==> config.mk <==
export PLATFORM = asap7
export DESIGN_NAME = pattern_matcher
export DESIGN_NICKNAME = d
export VERILOG_FILES = /design/src/rtl/pattern_matcher_pkg.sv /design/src/rtl/pattern_matcher_popcount7.sv /design/src/rtl/pattern_matcher.sv
export SDC_FILE = /design/constraint.sdc
export NUM_CORES = 1
export LEC_CHECK = 0
export BUFFER_PORTS_ARGS = -buffer_cell BUFx2_ASAP7_75t_R
export CAP_MARGIN = 40
export CELL_PAD_IN_SITES_DETAIL_PLACEMENT = 1
export CELL_PAD_IN_SITES_GLOBAL_PLACEMENT = 2
export CORE_ASPECT_RATIO = 1.25
export CORE_MARGIN = 3
export CORE_UTILIZATION = 38
export CORNER = TC
export CTS_BUF_LIST = BUFx2_ASAP7_75t_R
export CTS_CLUSTER_SIZE = 8
export DETAILED_ROUTE_END_ITERATION = 10
export PLACE_DENSITY = 0.82
export SETUP_SLACK_MARGIN = 10.0
export SYNTH_ARGS = -nofsm -noshare
export SYNTH_HDL_FRONTEND = slang
export SYNTH_SLANG_ARGS = --single-unit
==> constraint.sdc <==
# times in ps, capacitances in fF
create_clock -name clk -period 770 [get_ports clk]
set_input_delay 231 -clock clk [delete_from_list [all_inputs] [get_ports clk]]
set_output_delay 231 -clock clk [all_outputs]
set_load 0.5 [all_outputs]
==> src/rtl/pattern_matcher_pkg.sv <==
// Shared constants, template-load FSM encoding and pipeline stage records
// for the 7x7 binary pattern matcher.
package pattern_matcher_pkg;
  localparam int WIN      = 7;
  localparam int WIN_BITS = 49;
  localparam int SCORE_W  = 6;
  localparam int STAGES   = 3;

  typedef enum logic [1:0] {
    TS_IDLE = 2'd0,
    TS_LOAD = 2'd1,
    TS_PEND = 2'd2
  } tmpl_state_t;

  // S1 -> S2: per-bit agreement plus the window's side information
  typedef struct packed {
    logic [WIN_BITS-1:0] agree;
    logic [9:0]          cx;
    logic [8:0]          cy;
    logic                rdy;
    logic                last;
  } s1_t;

  // S2 -> S3: 3-bit popcount per row group
  typedef struct packed {
    logic [WIN-1:0][2:0] grp;
    logic [9:0]          cx;
    logic [8:0]          cy;
    logic                rdy;
    logic                last;
  } s2_t;
endpackage

==> src/rtl/pattern_matcher_popcount7.sv <==
// Combinational population count of a 7-bit group.
//  bits  in  7  group of agree bits
//  count out 3  number of set bits, 0..7
module pattern_matcher_popcount7 (
  input  logic [6:0] bits,
  output logic [2:0] count
);
  always_comb begin
    count = '0;
    for (int i = 0; i < 7; i++) count = count + {2'b00, bits[i]};
  end
endmodule

==> src/rtl/pattern_matcher.sv <==
// Final detection stage: binarises a 7x7 window against a threshold, scores
// agreement with a serially loaded template, flags matches and counts them
// per frame.
//  clk, reset (async, active-low)
//  window_valid, linear_mem1..7 : window rows 0..6, column c at [PIX_W*c +: PIX_W]
//  threshold, match_min         : binarisation level, minimum matching score
//  tmpl_start/tmpl_bit_valid/tmpl_bit : serial template load, first bit -> bit 48
//  tmpl_ready                   : a template has been committed since reset
//  match_valid/match/score/match_x/match_y : per in-frame window result
//  frame_done/match_count       : end-of-frame pulse and last frame's total
module pattern_matcher
  import pattern_matcher_pkg::*;
#(
  parameter int PIX_W = 8,
  parameter int IMG_W = 640,
  parameter int IMG_H = 480
) (
  input  logic               clk,
  input  logic               reset,
  input  logic               window_valid,
  input  logic [7*PIX_W-1:0] linear_mem1,
  input  logic [7*PIX_W-1:0] linear_mem2,
  input  logic [7*PIX_W-1:0] linear_mem3,
  input  logic [7*PIX_W-1:0] linear_mem4,
  input  logic [7*PIX_W-1:0] linear_mem5,
  input  logic [7*PIX_W-1:0] linear_mem6,
  input  logic [7*PIX_W-1:0] linear_mem7,
  input  logic [PIX_W-1:0]   threshold,
  input  logic [5:0]         match_min,
  input  logic               tmpl_start,
  input  logic               tmpl_bit_valid,
  input  logic               tmpl_bit,
  output logic               tmpl_ready,
  output logic               match_valid,
  output logic               match,
  output logic [5:0]         score,
  output logic [9:0]         match_x,
  output logic [8:0]         match_y,
  output logic               frame_done,
  output logic [15:0]        match_count
);
  logic [WIN-1:0][7*PIX_W-1:0] rows;
  logic [WIN_BITS-1:0]         bin;
  logic [9:0]                  x_q;
  logic [8:0]                  y_q;
  logic                        frame_start, in_frame, last_win;

  assign rows = {linear_mem7, linear_mem6, linear_mem5, linear_mem4,
                 linear_mem3, linear_mem2, linear_mem1};

  for (genvar r = 0; r < WIN; r++) begin : g_row
    for (genvar c = 0; c < WIN; c++) begin : g_col
      assign bin[WIN*r+c] = rows[r][PIX_W*c +: PIX_W] >= threshold;
    end
  end

  // x/y give the position of the window presented this cycle
  assign frame_start = window_valid && (x_q == '0) && (y_q == '0);
  assign in_frame    = (x_q >= 10'd6) && (y_q >= 9'd6);
  assign last_win    = (x_q == 10'(IMG_W-1)) && (y_q == 9'(IMG_H-1));

  always_ff @(posedge clk or negedge reset) begin
    if (!reset) begin
      x_q <= '0;
      y_q <= '0;
    end else if (window_valid) begin
      if (x_q == 10'(IMG_W-1)) begin
        x_q <= '0;
        y_q <= (y_q == 9'(IMG_H-1)) ? '0 : y_q + 9'd1;
      end else begin
        x_q <= x_q + 10'd1;
      end
    end
  end

  // ---- template load FSM ----
  tmpl_state_t         st_q, st_d;
  logic [5:0]          cnt_q, cnt_d;
  logic [WIN_BITS-1:0] shadow_q, shadow_d, active_q, active_d;
  logic                ready_q, ready_d, commit;

  always_comb begin
    st_d     = st_q;
    cnt_d    = cnt_q;
    shadow_d = shadow_q;
    active_d = active_q;
    ready_d  = ready_q;
    commit   = 1'b0;
    if (tmpl_start) begin
      st_d  = TS_LOAD;
      cnt_d = '0;
    end else begin
      case (st_q)
        TS_LOAD: if (tmpl_bit_valid) begin
          shadow_d = {shadow_q[WIN_BITS-2:0], tmpl_bit};
          cnt_d    = cnt_q + 6'd1;
          if (cnt_q == 6'(WIN_BITS-1)) st_d = TS_PEND;
        end
        TS_PEND: if (frame_start) begin
          commit   = 1'b1;
          active_d = shadow_q;
          ready_d  = 1'b1;
          st_d     = TS_IDLE;
        end
        default: ;
      endcase
    end
  end

  always_ff @(posedge clk or negedge reset) begin
    if (!reset) begin
      st_q     <= TS_IDLE;
      cnt_q    <= '0;
      shadow_q <= '0;
      active_q <= '0;
      ready_q  <= 1'b0;
    end else begin
      st_q     <= st_d;
      cnt_q    <= cnt_d;
      shadow_q <= shadow_d;
      active_q <= active_d;
      ready_q  <= ready_d;
    end
  end

  assign tmpl_ready = ready_q;

  // ---- pipeline ----
  logic [STAGES:1]       vld_pipe;
  s1_t                   s1_q;
  s2_t                   s2_q;
  logic [WIN-1:0][2:0]   grp;
  logic [SCORE_W-1:0]    score_c;
  logic                  hit;
  logic [15:0]           fcnt_q, tot;
  logic [WIN_BITS-1:0]   tmpl_use;

  // The committing window already sees the new template
  assign tmpl_use = commit ? shadow_q : active_q;

  for (genvar g = 0; g < WIN; g++) begin : g_pc
    pattern_matcher_popcount7 u_pc (.bits(s1_q.agree[WIN*g +: WIN]), .count(grp[g]));
  end

  always_comb begin
    score_c = '0;
    for (int g = 0; g < WIN; g++) score_c = score_c + {3'b000, s2_q.grp[g]};
  end

  assign hit = vld_pipe[2] && s2_q.rdy && (score_c >= match_min);
  assign tot = (fcnt_q == 16'hFFFF) ? fcnt_q : fcnt_q + {15'd0, hit};
  assign match_valid = vld_pipe[3];

  always_ff @(posedge clk or negedge reset) begin
    if (!reset) begin
      vld_pipe    <= '0;
      s1_q        <= '0;
      s2_q        <= '0;
      score       <= '0;
      match       <= 1'b0;
      match_x     <= '0;
      match_y     <= '0;
      frame_done  <= 1'b0;
      match_count <= '0;
      fcnt_q      <= '0;
    end else begin
      vld_pipe   <= {vld_pipe[STAGES-1:1], window_valid && in_frame};
      s1_q.agree <= ~(bin ^ tmpl_use);
      s1_q.cx    <= x_q - 10'd3;
      s1_q.cy    <= y_q - 9'd3;
      s1_q.rdy   <= ready_d;
      s1_q.last  <= last_win;
      s2_q.grp   <= grp;
      s2_q.cx    <= s1_q.cx;
      s2_q.cy    <= s1_q.cy;
      s2_q.rdy   <= s1_q.rdy;
      s2_q.last  <= s1_q.last;
      score      <= score_c;
      match      <= hit;
      match_x    <= s2_q.cx;
      match_y    <= s2_q.cy;
      frame_done <= vld_pipe[2] && s2_q.last;
      if (vld_pipe[2] && s2_q.last) begin
        match_count <= tot;
        fcnt_q      <= '0;
      end else begin
        fcnt_q      <= tot;
      end
    end
  end
endmodule

==> results_dict.tcl, run 1 <==
set metrics [dict create \
    drc 0 \
    worstPathRequired_ps 851 \
    startpoint_type "register" \
    hold_class "register to register" \
    dieArea_um2 1160 \
    crit_type "register to register" \
    synth.largest_area_cell "DFFASRHQNx1" \
    fin_crit_sh_pct 97.6 \
    finClkSkew_ps 13.1 \
    reg2reg_from "s2_q[32]$_DFF_PN0_" \
    initial_core_util_pct 38.4 \
    fin_crit_ps 751 \
    p_per_area_nw_per_um2 7380 \
    cts-root-buf "BUFx2" \
    vdd_ir_drop_max_mv 11.5 \
    row_count 115 \
    clock_path_buffers 3 \
    multiInputGateArea_um2 153 \
    synth_common_cells "INVx1, DFFASRHQNx1, AND2x2" \
    cts.sinks 299 \
    num-nets-final 3358 \
    die_y_um 37.3 \
    cts_buffers 50 \
    grt_pass1_vias 21500 \
    die_x_um 31.0 \
    yosys-top-cells-area "DFFASRHQNx1, INVx1, AND2x2" \
    place.gp.congestion 0.585 \
    hold_path_startpoint "s2_q[14]$_DFF_PN0_" \
    p_leak_nw 244 \
    cts_tree "built" \
    grt_start_max_net_pins 111 \
    postSynthCellCount 2190 \
    worstMarginPinSlew_ps 257 \
    finalPower_mw 2.60 \
    path_max_fanout 8 \
    ys_types 40 \
    diodes 0 \
    vias 21800 \
    path_clk_slew_ps 28 \
    synthArstFlopShare_pct 100 \
    dpl.hpwl_mm 7.05 \
    synthFlopType "DFFASRHQNx1" \
    ys_seq_area_share_pct 38.1 \
    fin_util_pct 45.4 \
    syn-cell-area_um2 298 \
    status "complete, no violations" \
    min_delay_path_depth 1 \
    rsz0062_at_grt "yes" \
    cp-startpoint "s2_q[32]$_DFF_PN0_" \
    netlist.area_leader.share_pct 38.1 \
    portBuffers 456 \
    vias_per_cell 6.86 \
    final-seq-area_um2 113 \
    area_growth_pct 18.2 \
    nFillCells 5172 \
    track_usage_pct 8.50 \
    max-slew-margin-rel_pct 19.7 \
    ff2ff_path_depth 15 \
    drive_above_1_share_pct 41.7 \
    slew_violations 0 \
    setup_viol 0 \
    cp.arrival_ps 832 \
    first_pass_iters 5 \
    grt_pass1_wl_mm 12.4 \
    ys_ff_latch 299 \
    totalWireLength_mm 8.40 \
    ctsResizeCount 0 \
    antenna_violating_nets_post_route 0 \
    synth.avg_cell_area_um2 0.136 \
    synth.most_common_cell "INVx1" \
    overflow 0 \
    h-tree-depth 2 \
    fmax_mhz 1330 \
    setup.worst_path.end_class "register" \
    wl_per_cell_um 2.65 \
    core_um2 776 \
    ioPinCount 457 \
    hold_buffers 0 \
    drv_cap 0 \
    clk_latency_ps 108 \
    drt_iter0_markers 496 \
    hold_viol_final 0 \
    yosys_warnings 1 \
]
[critical path, cell delays in order, from the launching register on]
cell	delay, ps
DFFASRHQNx1	71
FAx1	67
INVx1	22
FAx1	60
FAx1	74
FAx1	60
INVx1	28
FAx1	67
BUFx3	31
OA221x2	35
OA21x2	17
OR5x1	49
OA211x2	44
OA21x2	42
NAND3x1	30
AND3x1	28
[cell families (layout without fill, tap and decap cells)]
kind of cell             after synthesis  after routing  share of synthesized area (%)
flip-flops                           299            299                           38.1
XOR/XNOR                             115            115                           6.28
other                                  1            299                         0.0147
AO/OA/AOI/OAI                        590            591                           26.4
AND/OR/NAND/NOR                      492            492                           14.9
buffers and inverters                625           1081                           10.5
adder cells (fa/ha/maj)               68             68                           3.83
[power breakdown]
part / internal [mW] / total, mW / switching (mW)
combinational: 0.905 / 1.76 / 0.859
clock: 0.0944 / 0.258 / 0.164
sequential: 0.520 / 0.576 / 0.0564
total: 1.52 / 2.60 / 1.08
[cells in the final DEF (no fill, tap or decap), drive strengths merged, types with 34 or more instances in the layout]
cell	n
AOI211	60
XNOR2	37
AND2	222
TIEHI	299
XOR2	78
FA	34
AO21	64
AOI21	99
OR3	60
MAJ	34
AO22	46
OR2	55
DFFASRHQN	299
NAND2	85
INV	518
BUF	563
OA211	140
OA222	49
[layer usage]
| layer | routed length (um) | GRT usage, % | share of wire [%] |
|---|---|---|---|
| M2 | 2720 | 15.6 | 32 |
| M3 | 3660 | 15.8 | 44 |
| M4 | 1300 | 6.24 | 15 |
| M5 | 730 | 4.50 | 8.7 |
| M6 | 0 | 0 | 0 |
| M7 | 0 | 0 | 0 |
[final cells by class]
type                            instances  share of cell area, %
Multi-Input combinational cell       1266                   43.5
Sequential cell                       299                   32.2
Timing Repair Buffer                  494                   10.7
Inverter                              502                   6.25
Tie cell                              299                   3.71
Tap cell                              230                   1.90
Clock buffer                           69                   1.43
Clock inverter                         16                  0.294
[registers in the layout, indices dropped and copies added, names as in the netlist, 2 cells and up]
signal       count
active_q        49
shadow_q        49
match_x         10
x_q             10
vld_pipe         3
fcnt_q          16
match_count     16
cnt_q            6
st_q             2
match_y          9
s2_q            42
score            6
y_q              9
s1_q            70
[what timing repair did]
item	in CTS	in global routing
endpoints found under the hold margin	0	0
cloned	0	1
setup buffers	5	7
endpoints found under the setup margin	14	22
pin swaps	3	12
[path summary, 6_finish.rpt]
kind	slack, ps	to
hold reg to reg	39	match_x[3]$_DFF_PN0_
max in group asynchronous	432	shadow_q[44]$_DFFE_PN0P_
min in group asynchronous	128	match_count[12]$_DFFE_PN0P_
hold / removal	39	match_x[3]$_DFF_PN0_
setup / recovery	19	fcnt_q[5]$_DFF_PN0_
setup reg to reg	19	fcnt_q[5]$_DFF_PN0_
[stage by stage]
stage | setup TNS (ps) | hold WS [ps] | instance area (um2) | std cells | setup slack, ps
3_3_place_gp | 0 | 46.7 | 344 | 3076 | 4.66
3_5_place_dp | -4.50 | 47.1 | 345 | 3077 | -3.71
2_1_floorplan | 0 | 44.0 | 311 | 2488 | 26.0
4_1_cts | 0 | 39.6 | 351 | 3167 | 8.67
5_1_grt | -74.4 | 40.6 | 352 | 3175 | -12.0
6_report | 0 | 39.4 | 352 | 3175 | 18.8
Note: power is estimated with default switching activity, not from simulation.
==> inputs of run 2 (changes only) <==
Settings changed: CORE_UTILIZATION 38 to 37, CTS_BUF_LIST BUFx2_ASAP7_75t_R to unset, PLACE_DENSITY 0.82 to 0.81.
==> results_dict.tcl, run 2 (synthesized netlist as in run 1, its figures left out) <==
set metrics [dict create \
    status "complete, no violations" \
    core_um2 793 \
    initial_core_util_pct 37.6 \
    dp.cells 3134 \
    hold_class "register to register" \
    final-seq-area_um2 113 \
    drc 0 \
    worst_path_most_repeated_cell "FAx1" \
    final_cell_mix "INVx1, BUFx2, DFFASRHQNx1, TIEHIx1, AND2x2" \
    fin_crit_sh_pct 96.4 \
    largest_reg_flops 70 \
    clk_latency_ps 98 \
    place.gp.congestion 0.573 \
    worstPathRequired_ps 846 \
    hold_viol_final 0 \
    track_usage_pct 8.41 \
    vias_per_cell 6.81 \
    finalPower_mw 2.84 \
    drt_iter0_markers 448 \
    wl_m2_mm 2.73 \
    clock_power_share_pct 20.0 \
    cpMaxStageDelayCell "FAx1" \
    clock_path_buffers 3 \
    hold_buffers 0 \
    r2r_slack_ps 28 \
    design_area_um2 362 \
    sw_frac_of_total_pct 38.5 \
    h-tree-depth 2 \
    portBuffers 456 \
    fin_crit_ps 742 \
    first_pass_iters 4 \
    wl_per_cell_um 2.66 \
    p_per_area_nw_per_um2 7860 \
    instances_no_fill 3194 \
    regMostFlops "s1_q" \
    row_count 116 \
    startpoint_type "register" \
    path_max_fanout 5 \
    setup.worst_path.end_class "register" \
    comb_power_share_pct 59.6 \
    grt_start_max_net_pins 134 \
    layout_commonest_cell "INVx1" \
    vdd_ir_drop_max_mv 14.6 \
    area_growth_pct 21.4 \
    die_y_um 37.7 \
    p_int_mw 1.75 \
    min_delay_path_depth 1 \
    die_x_um 31.4 \
    r2r_end "fcnt_q[12]$_DFF_PN0_" \
    antenna_violating_nets_post_route 0 \
    cts-root-buf "BUFx8" \
    dpl_cell_area_um2 346 \
    path_cells "FAx1 > INVx1 > FAx1 > FAx1 > FAx1 > INVx1 > FAx1 > INVx1 > AOI21x1 > OA211x2 > OR5x1 > OA211x2 > BUFx6f > OA211x2 > XNOR2x2 > AND2x2" \
    dieArea_um2 1180 \
    reg2reg_from "s2_q[23]$_DFF_PN0_" \
    overflow 0 \
    hold_path_startpoint "vld_pipe[1]$_DFF_PN0_" \
    grt_pass1_vias 21700 \
    cts_buffers 43 \
    whs_endpoint "vld_pipe[2]$_DFF_PN0_" \
    rsz0062_at_grt "yes" \
    fmax_mhz 1350 \
    diodes 0 \
    ioPinCount 457 \
    cts_tree "built" \
    num-nets-final 3347 \
    p_leak_nw 259 \
    slew_violations 0 \
    finClkSkew_ps 12.9 \
    totalWireLength_mm 8.49 \
    top_regs "s1_q x70, active_q x49, shadow_q x49" \
    vias 21800 \
    grt_pass1_wl_mm 12.6 \
    max-slew-margin-rel_pct 16.3 \
    multiInputGateArea_um2 153 \
    cp.arrival_ps 818 \
    crit_type "register to register" \
    worstMarginPinSlew_ps 268 \
    m4_length_mm 1.31 \
    seqPwrFrac_pct 20.5 \
    cp_slowest_stage_delay_ps 74 \
    p_sw_mw 1.09 \
    m3_length_mm 3.72 \
    dpl.hpwl_mm 7.07 \
    cts.sinks 299 \
    path_clk_slew_ps 10 \
    drv_cap 0 \
    setup_viol 0 \
    drive_above_1_share_pct 41.0 \
    nFillCells 5248 \
    ff2ff_path_depth 16 \
]
-- run 2: cell types whose count changed in the layout (fill, tap and decap cells not counted), sizes merged --
cell and change:
BUF -29, INV -14, OA211 -1, CKINVDC +2
-- run 2: how the worst max path moves through the flow --
stage	slack, ps	cells past startpoint	start	endpoint
floorplan	26	16	s2_q[26]$_DFF_PN0_	fcnt_q[2]$_DFF_PN0_
global placement	7	15	s2_q[25]$_DFF_PN0_	fcnt_q[5]$_DFF_PN0_
detailed placement	-7	15	s2_q[22]$_DFF_PN0_	fcnt_q[5]$_DFF_PN0_
CTS	13	16	s2_q[22]$_DFF_PN0_	fcnt_q[5]$_DFF_PN0_
global route	-8	17	s2_q[23]$_DFF_PN0_	fcnt_q[12]$_DFF_PN0_
finish	28	16	s2_q[23]$_DFF_PN0_	fcnt_q[12]$_DFF_PN0_
-- run 2: critical path: cells and delay by family (launching register included) --
kind	cells	cell delay [ps]
flops	1	64
fa+ha+maj	5	325
compound gates	4	130
buf+inv	4	102
xor+xnor	1	32
simple gates	2	66
-- run 2: layout make-up --
cell class              count  area share (%)
multi-input cells        1265            42.4
clock inverters             4           0.306
well taps                 291            2.35
repair buffers            491            10.3
clock buffers              43            3.61
tie cells                 299            3.62
inverters                 502            6.09
flip-flops and latches    299            31.3
-- run 2: through the flow --
step / hold slack [ps] / setup TNS (ps) / util [%] / setup slack [ps]
after CTS: 40.3 / 0 / 45.4 / 12.8
after floorplan: 44.0 / 0 / - / 26.0
final: 41.2 / 0 / 45.6 / 27.8
after global routing: 43.3 / -39.9 / 45.6 / -8.32
after detailed placement: 47.1 / -24.6 / 43.6 / -6.77
after global placement: 46.7 / 0 / 43.6 / 6.56
-- run 2: routing by layer --
layer / vias up / share of wire [%] / global-route usage [%]
M7: - / 0 / 0
M6: 0 / 0 / 0
M5: 2 / 8.6 / 4.50
M4: 271 / 15 / 6.35
M3: 1048 / 44 / 15.7
M2: 12100 / 32 / 15.2
M1: 8303 / - / -
-- run 2: power by group through the flow --
stage                     clock network, mW  registers, mW  logic (mW)
after CTS                             0.577          0.583        1.54
after floorplan                           0          0.571        1.24
final                                 0.568          0.582        1.69
after global routing                  0.594          0.587        1.76
after detailed placement                  0          0.589        1.47
after global placement                    0          0.588        1.45
-- run 2: repair_timing --
action | in CTS | in global routing
setup endpoints to repair | 21 | 12
cloned | 0 | 1
pin swaps | 6 | 20
setup buffers | 4 | 7
resized for setup | 0 | 3
==> inputs of run 3 (changes only) <==
==> constraint.sdc (replaced) <==
# times in ps, capacitances in fF
create_clock -name clk -period 785 [get_ports clk]
set_input_delay 39.25 -clock clk [delete_from_list [all_inputs] [get_ports clk]]
set_output_delay 39.25 -clock clk [all_outputs]
set_load 0.5 [all_outputs]
==> results_dict.tcl, run 3 (synthesized netlist as in run 1, its figures left out) <==
set metrics [dict create \
    portBuffers 456 \
    worstPathRequired_ps 858 \
    p_per_area_nw_per_um2 7510 \
    path_clk_slew_ps 10 \
    initial_core_util_pct 37.6 \
    status "complete, no violations" \
    crit_type "register to register" \
    cts-root-buf "BUFx8" \
    core_um2 793 \
    ioPinCount 457 \
    rsz0062_at_grt "no" \
    cts_tree "built" \
    m4_length_mm 1.35 \
    crit_buf_inv 4 \
    grt_pass1_vias 21300 \
    diodes 0 \
    drc 0 \
    die_x_um 31.4 \
    h-tree-depth 2 \
    wl_per_cell_um 2.64 \
    m3_length_mm 3.69 \
    dieArea_um2 1180 \
    cts.sinks 299 \
    use_m2_pct 15.1 \
    regMostFlops "s1_q" \
    startpoint_type "register" \
    vdd_ir_drop_max_mv 12.6 \
    dpl.hpwl_mm 7.03 \
    hold_ws_ps 3.14 \
    m4_usage_pct 6.51 \
    worst_path_most_repeated_cell "FAx1" \
    cp_slowest_stage_delay_ps 79 \
    drv_cap 0 \
    row_count 116 \
    top_regs "s1_q x70, active_q x49, shadow_q x49" \
    cpMaxStageDelayCell "FAx1" \
    die_y_um 37.7 \
    grt_start_max_net_pins 174 \
    setup.worst_path.end_class "register" \
    grt-busiest-layer "M3" \
    num-nets-final 3370 \
    final_cell_mix "INVx1, BUFx2, DFFASRHQNx1, TIEHIx1, AND2x2" \
    path_max_fanout 11 \
    max-slew-margin-rel_pct 24.8 \
    clock_path_buffers 3 \
    wl_m2_mm 2.73 \
    vias_per_cell 6.74 \
    vias 21700 \
    track_usage_pct 8.34 \
    crit_family "adder cells" \
    hold_class "primary input to register" \
    p_leak_nw 262 \
    overflow 0 \
    slew_violations 0 \
    fin_tns_setup_ps 0 \
    place.gp.congestion 0.576 \
    finClkSkew_ps 15.1 \
    cts_buffers 43 \
    fin_util_pct 45.9 \
    cp.arrival_ps 820 \
    setup_viol 0 \
    antenna_violating_nets_post_route 0 \
    finalPower_mw 2.73 \
    worstMarginPinSlew_ps 241 \
    fin_crit_ps 747 \
    layout_commonest_cell "INVx1" \
    drive_above_1_share_pct 41.4 \
    first_pass_iters 4 \
    largest_reg_flops 70 \
    totalWireLength_mm 8.49 \
    path_cells "FAx1 > INVx1 > FAx1 > FAx1 > FAx1 > INVx1 > FAx1 > INVx1 > AOI21x1 > OA211x2 > OR5x1 > OA211x2 > OA21x2 > BUFx3 > NOR2x1 > AO22x1" \
    hold_viol_final 0 \
    fmax_mhz 1340 \
    clk_latency_ps 100 \
    grt_pass1_wl_mm 12.5 \
    fin_crit_sh_pct 95.1 \
    area_growth_pct 22.1 \
    grt_util_m3_pct 15.4 \
    drt_iter0_markers 547 \
]
run 3: area by class of cell:
type                    instances  area (um2)
clock buffers                  43        13.1
clock inverters                 4        1.11
fillers                      5292         429
inverters                     502        22.0
multi-input cells            1265         153
flip-flops and latches        299         113
well taps                     291        8.49
tie cells                     299        13.1
repair buffers                514        39.6
run 3: final timing paths:
check                                             endpoint  depth (start not counted)  slack [ps]          startpoint
worst max-delay path            match_count[0]$_DFFE_PN0P_                         16          38  s2_q[35]$_DFF_PN0_
worst min-delay path                    s1_q[45]$_DFF_PN0_                          4           3     linear_mem4[31]
worst max register to register  match_count[0]$_DFFE_PN0P_                         16          38  s2_q[35]$_DFF_PN0_
worst min register to register        match_y[7]$_DFF_PN0_                          1          37   s2_q[9]$_DFF_PN0_
max in group asynchronous         active_q[44]$_DFFE_PN0P_                          7         547               reset
min in group asynchronous               s2_q[33]$_DFF_PN0_                          4          19               reset
run 3: timing repair:
| action | in CTS | in global routing |
|---|---|---|
| setup buffers | 2 | 8 |
| hold buffers | 27 | 0 |
| pin swaps | 1 | 8 |
| setup endpoints to repair | 1 | 14 |
| hold endpoints to repair | 149 | 0 |
run 3: through the flow:
stage | instance area (um2) | std cells | setup slack (ps)
final | 364 | 3217 | 38.3
after global routing | 364 | 3217 | 2.31
after CTS | 362 | 3206 | 16.7
after detailed placement | 346 | 3130 | 10.9
after global placement | 345 | 3129 | 19.2
after floorplan | 311 | 2488 | 41.0
run 3: worst register-to-register path: stages, from the launching register on:
cell         delay (ps)
DFFASRHQNx1          64
FAx1                 59
INVx1                20
FAx1                 67
FAx1                 79
FAx1                 65
INVx1                30
FAx1                 62
INVx1                24
AOI21x1              16
OA211x2              40
OR5x1                46
OA211x2              47
OA21x2               45
BUFx3                28
NOR2x1                9
AO22x1               25
run 3: power breakdown:
group	leakage (nW)	internal (mW)	total [mW]	switching, mW
clock	21.8	0.357	0.555	0.199
sequential	54.3	0.515	0.571	0.0551
combinational	186	0.818	1.61	0.788
run 3: routing by layer:
| metal | up-vias | share of wire [%] |
|---|---|---|
| M1 | 8351 | - |
| M2 | 12000 | 32 |
| M3 | 1022 | 43 |
| M4 | 267 | 16 |
| M5 | 8 | 8.6 |
| M6 | 0 | 0 |
| M7 | - | 0 |
